**src/rtl/uart_prog_loader.sv**
```systemverilog
// uart_prog_loader: receives a little-endian 8N1 byte stream while prog_en is
// high, packs every four bytes into a 32-bit word and writes it through the
// memory back-door port at an incrementing word address. The core is held in
// reset while loading.
// Optional build macro: UART_PROG_LOADER_FLUSH_EN -- when defined, a partial
// word left over at the prog_en fall is written out zero-filled.
//
// Handshake: there is none on the write side. write is a one-cycle strobe,
// and wraddrin/wrdatain are valid in that cycle and hold until the next one.
module uart_prog_loader #(
    parameter int CLKS_PER_BIT = 434,
    parameter int ADDR_W       = 16
) (
    input  logic              hclk,
    input  logic              hresetn,
    input  logic              uart_rx,
    input  logic              prog_en,
    output logic              write,
    output logic [ADDR_W-1:0] wraddrin,
    output logic [31:0]       wrdatain,
    output logic              cpu_resetn,
    output logic [ADDR_W-1:0] word_cnt,
    output logic              frame_err
);

    localparam int                HALF      = CLKS_PER_BIT / 2;
    localparam logic [15:0]       HALF_LAST = 16'(HALF - 1);
    localparam logic [15:0]       BIT_LAST  = 16'(CLKS_PER_BIT - 1);
    localparam logic [ADDR_W-1:0] ADDR_ONE  = ADDR_W'(1);

    typedef enum logic [1:0] {
        ST_IDLE  = 2'd0,
        ST_START = 2'd1,
        ST_DATA  = 2'd2,
        ST_STOP  = 2'd3
    } rx_state_e;

    // Synchronisers and edge-detect history
    logic rx_meta_q, rx_sync_q, rx_prev_q;
    logic pe_meta_q, pe_sync_q, pe_prev_q;

    // Receiver state
    rx_state_e   state_q, state_d;
    logic [15:0] cnt_q, cnt_d;
    logic [2:0]  bit_idx_q, bit_idx_d;
    logic [7:0]  shift_q, shift_d;
    logic        byte_vld_q, byte_vld_d;
    logic        ferr_set;

    // Word assembly and outputs
    logic [ADDR_W-1:0] addr_q, addr_d;
    logic [1:0]        byte_cnt_q, byte_cnt_d;
    logic [31:0]       stage_q, stage_d;
    logic [31:0]       word_next;
    logic              write_q, write_d;
    logic [ADDR_W-1:0] wraddr_q, wraddr_d;
    logic [31:0]       wrdata_q, wrdata_d;
    logic              ferr_q, ferr_d;
    logic              cpu_rstn_q, cpu_rstn_d;

    logic pe_rise, pe_fall, rx_fall;

    assign pe_rise = pe_sync_q & ~pe_prev_q;
    assign pe_fall = ~pe_sync_q & pe_prev_q;
    assign rx_fall = rx_prev_q & ~rx_sync_q;

    // Two-flop synchronisers plus one history flop for edge detection
    always_ff @(posedge hclk or negedge hresetn) begin
        if (!hresetn) begin
            rx_meta_q <= 1'b1;
            rx_sync_q <= 1'b1;
            rx_prev_q <= 1'b1;
            pe_meta_q <= 1'b0;
            pe_sync_q <= 1'b0;
            pe_prev_q <= 1'b0;
        end else begin
            rx_meta_q <= uart_rx;
            rx_sync_q <= rx_meta_q;
            rx_prev_q <= rx_sync_q;
            pe_meta_q <= prog_en;
            pe_sync_q <= pe_meta_q;
            pe_prev_q <= pe_sync_q;
        end
    end

    // Receiver state register
    always_ff @(posedge hclk or negedge hresetn) begin
        if (!hresetn) begin
            state_q    <= ST_IDLE;
            cnt_q      <= 16'd0;
            bit_idx_q  <= 3'd0;
            shift_q    <= 8'd0;
            byte_vld_q <= 1'b0;
        end else begin
            state_q    <= state_d;
            cnt_q      <= cnt_d;
            bit_idx_q  <= bit_idx_d;
            shift_q    <= shift_d;
            byte_vld_q <= byte_vld_d;
        end
    end

    // Receiver next state: mid-bit sampling, LSB first. An IDLE entered with
    // rx still low (bad stop bit) needs rx to go high before rx_fall can fire.
    always_comb begin
        state_d    = state_q;
        cnt_d      = cnt_q;
        bit_idx_d  = bit_idx_q;
        shift_d    = shift_q;
        byte_vld_d = 1'b0;
        ferr_set   = 1'b0;
        if (!pe_sync_q) begin
            state_d   = ST_IDLE;
            cnt_d     = 16'd0;
            bit_idx_d = 3'd0;
        end else begin
            case (state_q)
                ST_IDLE: begin
                    cnt_d = 16'd0;
                    if (rx_fall) state_d = ST_START;
                end
                ST_START: begin
                    if (cnt_q == HALF_LAST) begin
                        cnt_d     = 16'd0;
                        bit_idx_d = 3'd0;
                        state_d   = rx_sync_q ? ST_IDLE : ST_DATA;
                    end else begin
                        cnt_d = cnt_q + 16'd1;
                    end
                end
                ST_DATA: begin
                    if (cnt_q == BIT_LAST) begin
                        cnt_d   = 16'd0;
                        shift_d = {rx_sync_q, shift_q[7:1]};
                        if (bit_idx_q == 3'd7) state_d = ST_STOP;
                        else bit_idx_d = bit_idx_q + 3'd1;
                    end else begin
                        cnt_d = cnt_q + 16'd1;
                    end
                end
                ST_STOP: begin
                    if (cnt_q == BIT_LAST) begin
                        cnt_d   = 16'd0;
                        state_d = ST_IDLE;
                        if (rx_sync_q) byte_vld_d = 1'b1;
                        else ferr_set = 1'b1;
                    end else begin
                        cnt_d = cnt_q + 16'd1;
                    end
                end
                default: state_d = ST_IDLE;
            endcase
        end
    end

    // Incoming byte merged into its lane; lanes above byte_cnt stay zero
    assign word_next = stage_q | ({24'd0, shift_q} << {byte_cnt_q, 3'b000});

    // Word assembly, address counter, flush and core-reset control
    always_comb begin
        addr_d     = addr_q;
        byte_cnt_d = byte_cnt_q;
        stage_d    = stage_q;
        write_d    = 1'b0;
        wraddr_d   = wraddr_q;
        wrdata_d   = wrdata_q;
        ferr_d     = ferr_q | ferr_set;
        if (pe_rise) begin
            addr_d     = '0;
            byte_cnt_d = 2'd0;
            stage_d    = 32'd0;
            ferr_d     = 1'b0;
        end else if (pe_fall) begin
`ifdef UART_PROG_LOADER_FLUSH_EN
            if (byte_cnt_q != 2'd0) begin
                write_d  = 1'b1;
                wraddr_d = addr_q;
                wrdata_d = stage_q;
                addr_d   = addr_q + ADDR_ONE;
            end
`endif
            byte_cnt_d = 2'd0;
            stage_d    = 32'd0;
        end else if (byte_vld_q) begin
            if (byte_cnt_q == 2'd3) begin
                write_d    = 1'b1;
                wraddr_d   = addr_q;
                wrdata_d   = word_next;
                addr_d     = addr_q + ADDR_ONE;
                byte_cnt_d = 2'd0;
                stage_d    = 32'd0;
            end else begin
                byte_cnt_d = byte_cnt_q + 2'd1;
                stage_d    = word_next;
            end
        end
        // pe_prev_q is still high in the cycle a flush is requested, so the
        // release lands the cycle after the flush write (two after the fall).
        cpu_rstn_d = ~(pe_sync_q | pe_prev_q);
    end

    // Word assembly and output registers
    always_ff @(posedge hclk or negedge hresetn) begin
        if (!hresetn) begin
            addr_q     <= '0;
            byte_cnt_q <= 2'd0;
            stage_q    <= 32'd0;
            write_q    <= 1'b0;
            wraddr_q   <= '0;
            wrdata_q   <= 32'd0;
            ferr_q     <= 1'b0;
            cpu_rstn_q <= 1'b0;
        end else begin
            addr_q     <= addr_d;
            byte_cnt_q <= byte_cnt_d;
            stage_q    <= stage_d;
            write_q    <= write_d;
            wraddr_q   <= wraddr_d;
            wrdata_q   <= wrdata_d;
            ferr_q     <= ferr_d;
            cpu_rstn_q <= cpu_rstn_d;
        end
    end

    assign write      = write_q;
    assign wraddrin   = wraddr_q;
    assign wrdatain   = wrdata_q;
    assign word_cnt   = addr_q;   // words written since the rise == next address
    assign frame_err  = ferr_q;
    assign cpu_resetn = cpu_rstn_q;

endmodule

```
**config.mk**
```make
export PLATFORM = asap7
export DESIGN_NAME = uart_prog_loader
export DESIGN_NICKNAME = d
export VERILOG_FILES = /design/src/rtl/uart_prog_loader.sv
export SDC_FILE = /design/constraint.sdc
export NUM_CORES = 1
export LEC_CHECK = 0
export ABC_AREA = 1
export BUFFER_PORTS_ARGS = -buffer_cell BUFx2_ASAP7_75t_R
export CAP_MARGIN = 30
export CORE_MARGIN = 3
export CORE_UTILIZATION = 25
export CORNER = TC
export CTS_CLUSTER_DIAMETER = 5
export DETAILED_ROUTE_END_ITERATION = 10
export PLACE_DENSITY = 0.46
export SYNTH_ARGS = -nofsm -noshare
export SYNTH_HDL_FRONTEND = slang
export SYNTH_SLANG_ARGS = --single-unit
```
**constraint.sdc**
```tcl
# times in ps, capacitances in fF
create_clock -name hclk -period 280 [get_ports hclk]
set_input_delay 56 -clock hclk [delete_from_list [all_inputs] [get_ports hclk]]
set_output_delay 56 -clock hclk [all_outputs]
set_load 1 [all_outputs]
```
==> impl_metrics.json, run 1 <==
{
  "placed_cell_area_sq_um": 121,
  "ys_ff_latch": 137,
  "drive_above_1_share_pct": 24.8,
  "pin_count": 71,
  "synthToLayoutAreaGrowth_pct": 24.5,
  "cp_data_required_time_ps": 224,
  "synth.distinct_cells": 32,
  "track_usage_pct": 3.97,
  "cts_sinks": 137,
  "synth_ff_type": "DFFASRHQNx1",
  "run_status": "complete, no violations",
  "die_area_sq_um": 690,
  "reg2reg_slack_ps": 14,
  "grt_pass1_vias": 6184,
  "yosysTopAreaCell": "DFFASRHQNx1",
  "final.fill_count": 1973,
  "finish.instance_area_sq_um": 128,
  "cts_root_buffer": "BUFx4",
  "via_per_inst": 5.94,
  "grt_pass1_wl_um": 3500,
  "dp_hpwl_um": 1670,
  "final_nets": 986,
  "tritoncts": "done",
  "num_antenna_cells": 0,
  "grt_max_degree": 57,
  "rows": 74,
  "worstSetupEndpointType": "output pin",
  "slew_violations": 0,
  "crit_cells": 3,
  "internal_power_uw": 744,
  "insertion_delay_ps": 87,
  "cpPeakStageDelay_ps": 71,
  "setup_viol": 0,
  "dr.first_iter.drc_count": 118,
  "slew_headroom_pct": 61.1,
  "hold_viol_final": 0,
  "rsz0062_at_grt": "no",
  "syn_area_sq_um": 103,
  "syn_avg_cell_area_sq_um": 0.144,
  "first_pass_iters": 4,
  "layout_min_cycle_time_ps": 268,
  "cts_buffers": 17,
  "min-delay-path-class": "input pin to asynchronous set/reset pin",
  "fmax_mhz": 3730,
  "critPathBufInv": 3,
  "pwr-share-comb_pct": 17.2,
  "cpMaxStageDelayCell": "DFFASRHQNx1",
  "skew_ps": 5.84,
  "die_y_um": 26.3,
  "path_class": "flip-flop to output pin",
  "h-tree-depth": 4,
  "r2r_end": "cnt_q[8]$_DFF_PN0_",
  "maxCapViolCount": 0,
  "wirelength_um": 2240,
  "p_seq_share_pct": 31.0,
  "die_w_um": 26.3,
  "postRouteAntennaNets": 0,
  "cts_buffer_depth": 2,
  "tightest_slew_ps": 124,
  "crit_path_start_kind": "flip-flop",
  "core_area_sq_um": 405,
  "clkPwrFrac_pct": 51.8,
  "fin_crit_sh_pct": 95.7,
  "p_sw_share_pct": 35.4,
  "leakagePower_uw": 0.0966,
  "cp_max_fo": 4,
  "cts.reportedPaths.clkPinSlew_ps": 15,
  "route.detailed.drc": 0,
  "io_buffers": 70,
  "crit_family": "flip-flops",
  "final_core_util_pct": 31.6,
  "globalRouteOverflowTotal": 0,
  "yosys_warnings": 1,
  "path_cells": "BUFx3 -> INVx2 -> BUFx3",
  "synthTopCellsByArea": "DFFASRHQNx1, NOR2x1, AO21x1",
  "netlist_instances": 713,
  "hold_ws_ps": 10.3,
  "yosys.area.top_type_share_pct": 50.5,
  "worst-endpoint-arrival_ps": 212,
  "p_switching_uw": 407,
  "crit_path_frequent_cell": "BUFx3",
  "start_util_pct": 25.4,
  "powerDensity_nw_per_um2": 9000,
  "seq_area_frac_synth_pct": 50.5,
  "rr_worst_depth": 6,
  "vias": 6789,
  "routedWlPerCell_um": 1.96,
  "gp_congestion": 0.540,
  "r2r_start": "cnt_q[0]$_DFF_PN0_",
  "postSynth.asyncResetShare_pct": 100,
  "fin_tns_setup_ps": 0,
  "ir_drop_v": 0.00332
}
[layer usage]
metal / global-route usage, % / share of wire [%] / up-vias / wire length [um]
M1: - / - / 2655 / -
M2: 9.13 / 44 / 3871 / 987
M3: 7.64 / 48 / 198 / 1080
M4: 1.51 / 5.3 / 65 / 119
M5: 1.05 / 2.5 / 0 / 55
M6: 0 / 0 / 0 / 0
M7: 0 / 0 / - / 0
[power groups by stage]
stage / clock network [uW] / registers [uW] / logic (uW)
after floorplan: 0 / 365 / 153
after global placement: 0 / 365 / 198
after detailed placement: 0 / 365 / 198
after CTS: 609 / 357 / 199
after global routing: 630 / 357 / 211
final: 597 / 357 / 198
[cell families after synthesis]
family                    after synthesis  synth area share, %
and+or+nand+nor                       238                 21.8
AOI/OAI and AO/OA                     174                 18.9
buffers and inverters                 161                 8.39
DFF                                   137                 50.5
xor gates and xnor gates                2                0.312
other                                   1               0.0426
[synth_stat cells (2+ instances only)]
library cell / number
AO21x1: 67
XOR2x2: 2
OA211x2: 4
OA21x2: 35
AND4x1: 2
INVx2: 2
DFFASRHQNx1: 137
NOR2x2: 3
INVx3: 2
AO32x1: 3
AOI21x1: 15
NOR3x1: 5
NAND2x2: 3
NOR2x1: 103
AOI211x1: 28
NAND3x1: 8
BUFx12f: 2
AND2x2: 14
BUFx3: 9
AND3x1: 27
NAND2x1: 62
INVx1: 130
OR3x1: 7
OAI21x1: 22
BUFx2: 13
BUFx6f: 2
[worst register-to-register path: cells and delay by family (launching register included)]
family	cells	stage delay, ps
flip-flops	1	76
AND/OR/NAND/NOR	5	155
AO/OA/AOI/OAI	1	17
[registers in the layout, summed over array words and instances, names as in the netlist]
signal,flops
bit_idx_q,3
stage_q,32
rx_meta_q,1
byte_cnt_q,2
shift_q,8
byte_vld_q,1
pe_sync_q,1
frame_err,1
write,1
rx_sync_q,1
cpu_resetn,1
pe_prev_q,1
word_cnt,16
wraddrin,16
rx_prev_q,1
cnt_q,16
pe_meta_q,1
state_q,2
wrdatain,32
[per-stage QoR]
stage	setup slack (ps)	power [uW]	cells
after detailed placement	4.34	562	1092
after floorplan	2.72	519	849
after CTS	0.234	1170	1131
final	12.0	1150	1143
after global routing	0.449	1200	1143
after global placement	6.67	564	1092
[final cells by class]
class	instances	area (sq um)	share of cell area, %
repair buffers	141	11.9	9.32
multi-input cells	414	42.2	33.0
clock buffers	22	4.33	3.38
inverters	134	6.02	4.71
well taps	148	4.32	3.37
tie cells	137	5.99	4.68
clock inverters	10	1.20	0.934
flip-flops and latches	137	51.9	40.6
[placed cells by master, fill, tap and decap left out, types with 4 or more instances in the layout]
cell	n
AND2x2	14
AND3x1	27
AO21x1	67
AOI211x1	28
AOI21x1	15
BUFx10	19
BUFx2	77
BUFx3	51
BUFx6f	12
DFFASRHQNx1	137
INVx1	125
INVx2	7
INVx4	4
NAND2x1	62
NAND3x1	8
NOR2x1	102
NOR2x2	4
NOR3x1	5
OA211x2	4
OA21x2	35
OAI21x1	22
OR3x1	7
TIEHIx1	137
[what timing repair did]
item,CTS,global route
setup buffers,0,11
endpoints found under the hold margin,23,2
gates cloned,0,0
pin swaps,0,0
hold buffers,7,2
gates resized for setup,1,6
endpoints found under the setup margin,1,24
[how the worst max path moves through the flow]
stage,from,endpoint
floorplan,word_cnt[0]$_DFFE_PN0P_,word_cnt[13]$_DFFE_PN0P_
finish,word_cnt[0]$_DFFE_PN0P_,word_cnt[0]
global route,word_cnt[8]$_DFFE_PN0P_,word_cnt[8]
detailed placement,cnt_q[3]$_DFF_PN0_,cnt_q[8]$_DFF_PN0_
global placement,cnt_q[3]$_DFF_PN0_,state_q[0]$_DFFE_PN0P_
CTS,word_cnt[6]$_DFFE_PN0P_,word_cnt[6]
No activity file was read; power rests on OpenSTA's default activity.
==> run 2, diff against run 1 <==
--- a/config.mk
+++ b/config.mk
@@ -6,7 +6,7 @@
 export NUM_CORES = 1
 export LEC_CHECK = 0
 export ABC_AREA = 1
-export BUFFER_PORTS_ARGS = -buffer_cell BUFx2_ASAP7_75t_R
+export BUFFER_PORTS_ARGS = -buffer_cell BUFx3_ASAP7_75t_R
 export CAP_MARGIN = 30
 export CORE_MARGIN = 3
 export CORE_UTILIZATION = 25
==> impl_metrics.json, run 2 (synthesis results as in run 1) <==
{
  "startpoint": "word_cnt[0]$_DFFE_PN0P_",
  "via_per_inst": 5.92,
  "worst-endpoint-arrival_ps": 213,
  "grt_max_degree": 50,
  "first_pass_iters": 4,
  "r2r_start": "cnt_q[3]$_DFF_PN0_",
  "internal_power_uw": 704,
  "route.detailed.drc": 0,
  "crit_path_start_kind": "flip-flop",
  "hold_viol_final": 0,
  "worstSetupEndpointType": "output pin",
  "io_buffers": 70,
  "drive_above_1_share_pct": 24.4,
  "start_util_pct": 25.4,
  "r2r_end": "state_q[0]$_DFFE_PN0P_",
  "die_w_um": 26.3,
  "cp_data_required_time_ps": 224,
  "reg2reg_slack_ps": 14,
  "maxCapViolCount": 0,
  "num_antenna_cells": 0,
  "tritoncts": "done",
  "final_nets": 982,
  "clkPwrFrac_pct": 49.7,
  "grt_pass1_vias": 6115,
  "rr_worst_depth": 7,
  "tightest_slew_ps": 121,
  "slew_headroom_pct": 62.2,
  "path_class": "flip-flop to output pin",
  "cts_buffers": 17,
  "pwr-share-comb_pct": 18.2,
  "leakagePower_uw": 0.0990,
  "die_y_um": 26.3,
  "dp_hpwl_um": 1670,
  "run_status": "complete, no violations",
  "rsz0062_at_grt": "no",
  "insertion_delay_ps": 85,
  "cp_max_fo": 4,
  "cts_sinks": 137,
  "p_switching_uw": 408,
  "globalRouteOverflowTotal": 0,
  "skew_ps": 5.90,
  "track_usage_pct": 3.87,
  "dp_cells": 1092,
  "min-delay-path-class": "input pin to flip-flop",
  "cts_root_buffer": "BUFx4",
  "powerDensity_nw_per_um2": 8670,
  "gp_congestion": 0.543,
  "fin_tns_setup_ps": 0,
  "ir_drop_v": 0.00320,
  "h-tree-depth": 4,
  "dr.first_iter.drc_count": 135,
  "p_seq_share_pct": 32.1,
  "layout.cells.most_common_list": "DFFASRHQNx1, TIEHIx1, INVx1",
  "layout_min_cycle_time_ps": 269,
  "rows": 74,
  "cts_buffer_depth": 2,
  "slew_violations": 0,
  "setup_slack_ps": 11.4,
  "fin_crit_sh_pct": 95.9,
  "p_sw_share_pct": 36.7,
  "cts.reportedPaths.clkPinSlew_ps": 16,
  "totalPowerFinal_uw": 1110,
  "core_area_sq_um": 405,
  "instances_no_fill": 1139,
  "grt_pass1_wl_um": 3440,
  "routedWlPerCell_um": 1.94,
  "dpl_worst_slack_ps": 7.71,
  "final_core_util_pct": 31.7,
  "vias": 6742,
  "setup_viol": 0,
  "postRouteAntennaNets": 0,
  "pin_count": 71,
  "die_area_sq_um": 690,
  "fmax_mhz": 3720,
  "wirelength_um": 2210,
  "synthToLayoutAreaGrowth_pct": 24.7,
  "worstSetupEndpoint": "word_cnt[0]"
}
run 2: cell types whose count changed in the layout (fill, tap and decap cells not counted):
cell	delta
BUFx10	-2
BUFx2	-67
BUFx3	+67
BUFx6f	-2
BUFx8	-2
CKINVDCx5p33	+1
INVx1	+1
INVx2	-1
INVx3	+5
INVx4	-4
run 2: metal layers:
| layer | vias up | wire [um] | GRT usage (%) |
|---|---|---|---|
| M7 | - | 0 | 0 |
| M6 | 0 | 0 | 0 |
| M5 | 0 | 55 | 0.931 |
| M4 | 60 | 117 | 1.45 |
| M3 | 176 | 1060 | 7.50 |
| M2 | 3858 | 982 | 8.97 |
| M1 | 2648 | - | - |
run 2: layout make-up:
| cell class | count | area (sq um) |
|---|---|---|
| clock buffers | 20 | 3.72 |
| clock inverters | 12 | 1.53 |
| fillers | 1937 | 276 |
| inverters | 134 | 6.01 |
| multi-input cells | 414 | 42.2 |
| flip-flops and latches | 137 | 51.9 |
| well taps | 148 | 4.32 |
| tie cells | 137 | 5.99 |
| repair buffers | 137 | 12.5 |
run 2: worst min path at each step:
stage	startpoint	endpoint	slack (ps)	depth (start not counted)
floorplan	hresetn	rx_meta_q$_DFF_PN1_	29	0
global placement	rx_meta_q$_DFF_PN1_	rx_sync_q$_DFF_PN1_	47	1
detailed placement	rx_meta_q$_DFF_PN1_	rx_sync_q$_DFF_PN1_	47	1
CTS	uart_rx	rx_meta_q$_DFF_PN1_	0.7	3
global route	prog_en	pe_meta_q$_DFF_PN0_	0.2	3
finish	prog_en	pe_meta_q$_DFF_PN0_	5	3
run 2: metrics by stage:
step / hold slack [ps] / cell area [sq um]
6_report: 5.28 / 128
5_1_grt: 0.161 / 128
4_1_cts: 0.687 / 127
3_5_place_dp: 47.3 / 122
3_3_place_gp: 47.0 / 122
2_1_floorplan: 29.3 / 109
run 2: power groups by stage:
stage / Sequential, uW / Combinational [uW] / Clock, uW
3_3_place_gp: 365 / 199 / 0
3_5_place_dp: 365 / 199 / 0
4_1_cts: 357 / 201 / 564
6_report: 357 / 203 / 553
2_1_floorplan: 365 / 153 / 0
5_1_grt: 357 / 215 / 584
run 2: repair_timing:
item                       4_1_cts  5_1_grt
setup buffers                    0        7
hold buffers                     7        1
hold endpoints to repair        25        1
gates resized for setup          0        5
setup endpoints to repair        0       33
run 2: critical path: stages (launching register included):
cell         delay, ps
DFFASRHQNx1         71
BUFx3               31
INVx1                9
BUFx3               17
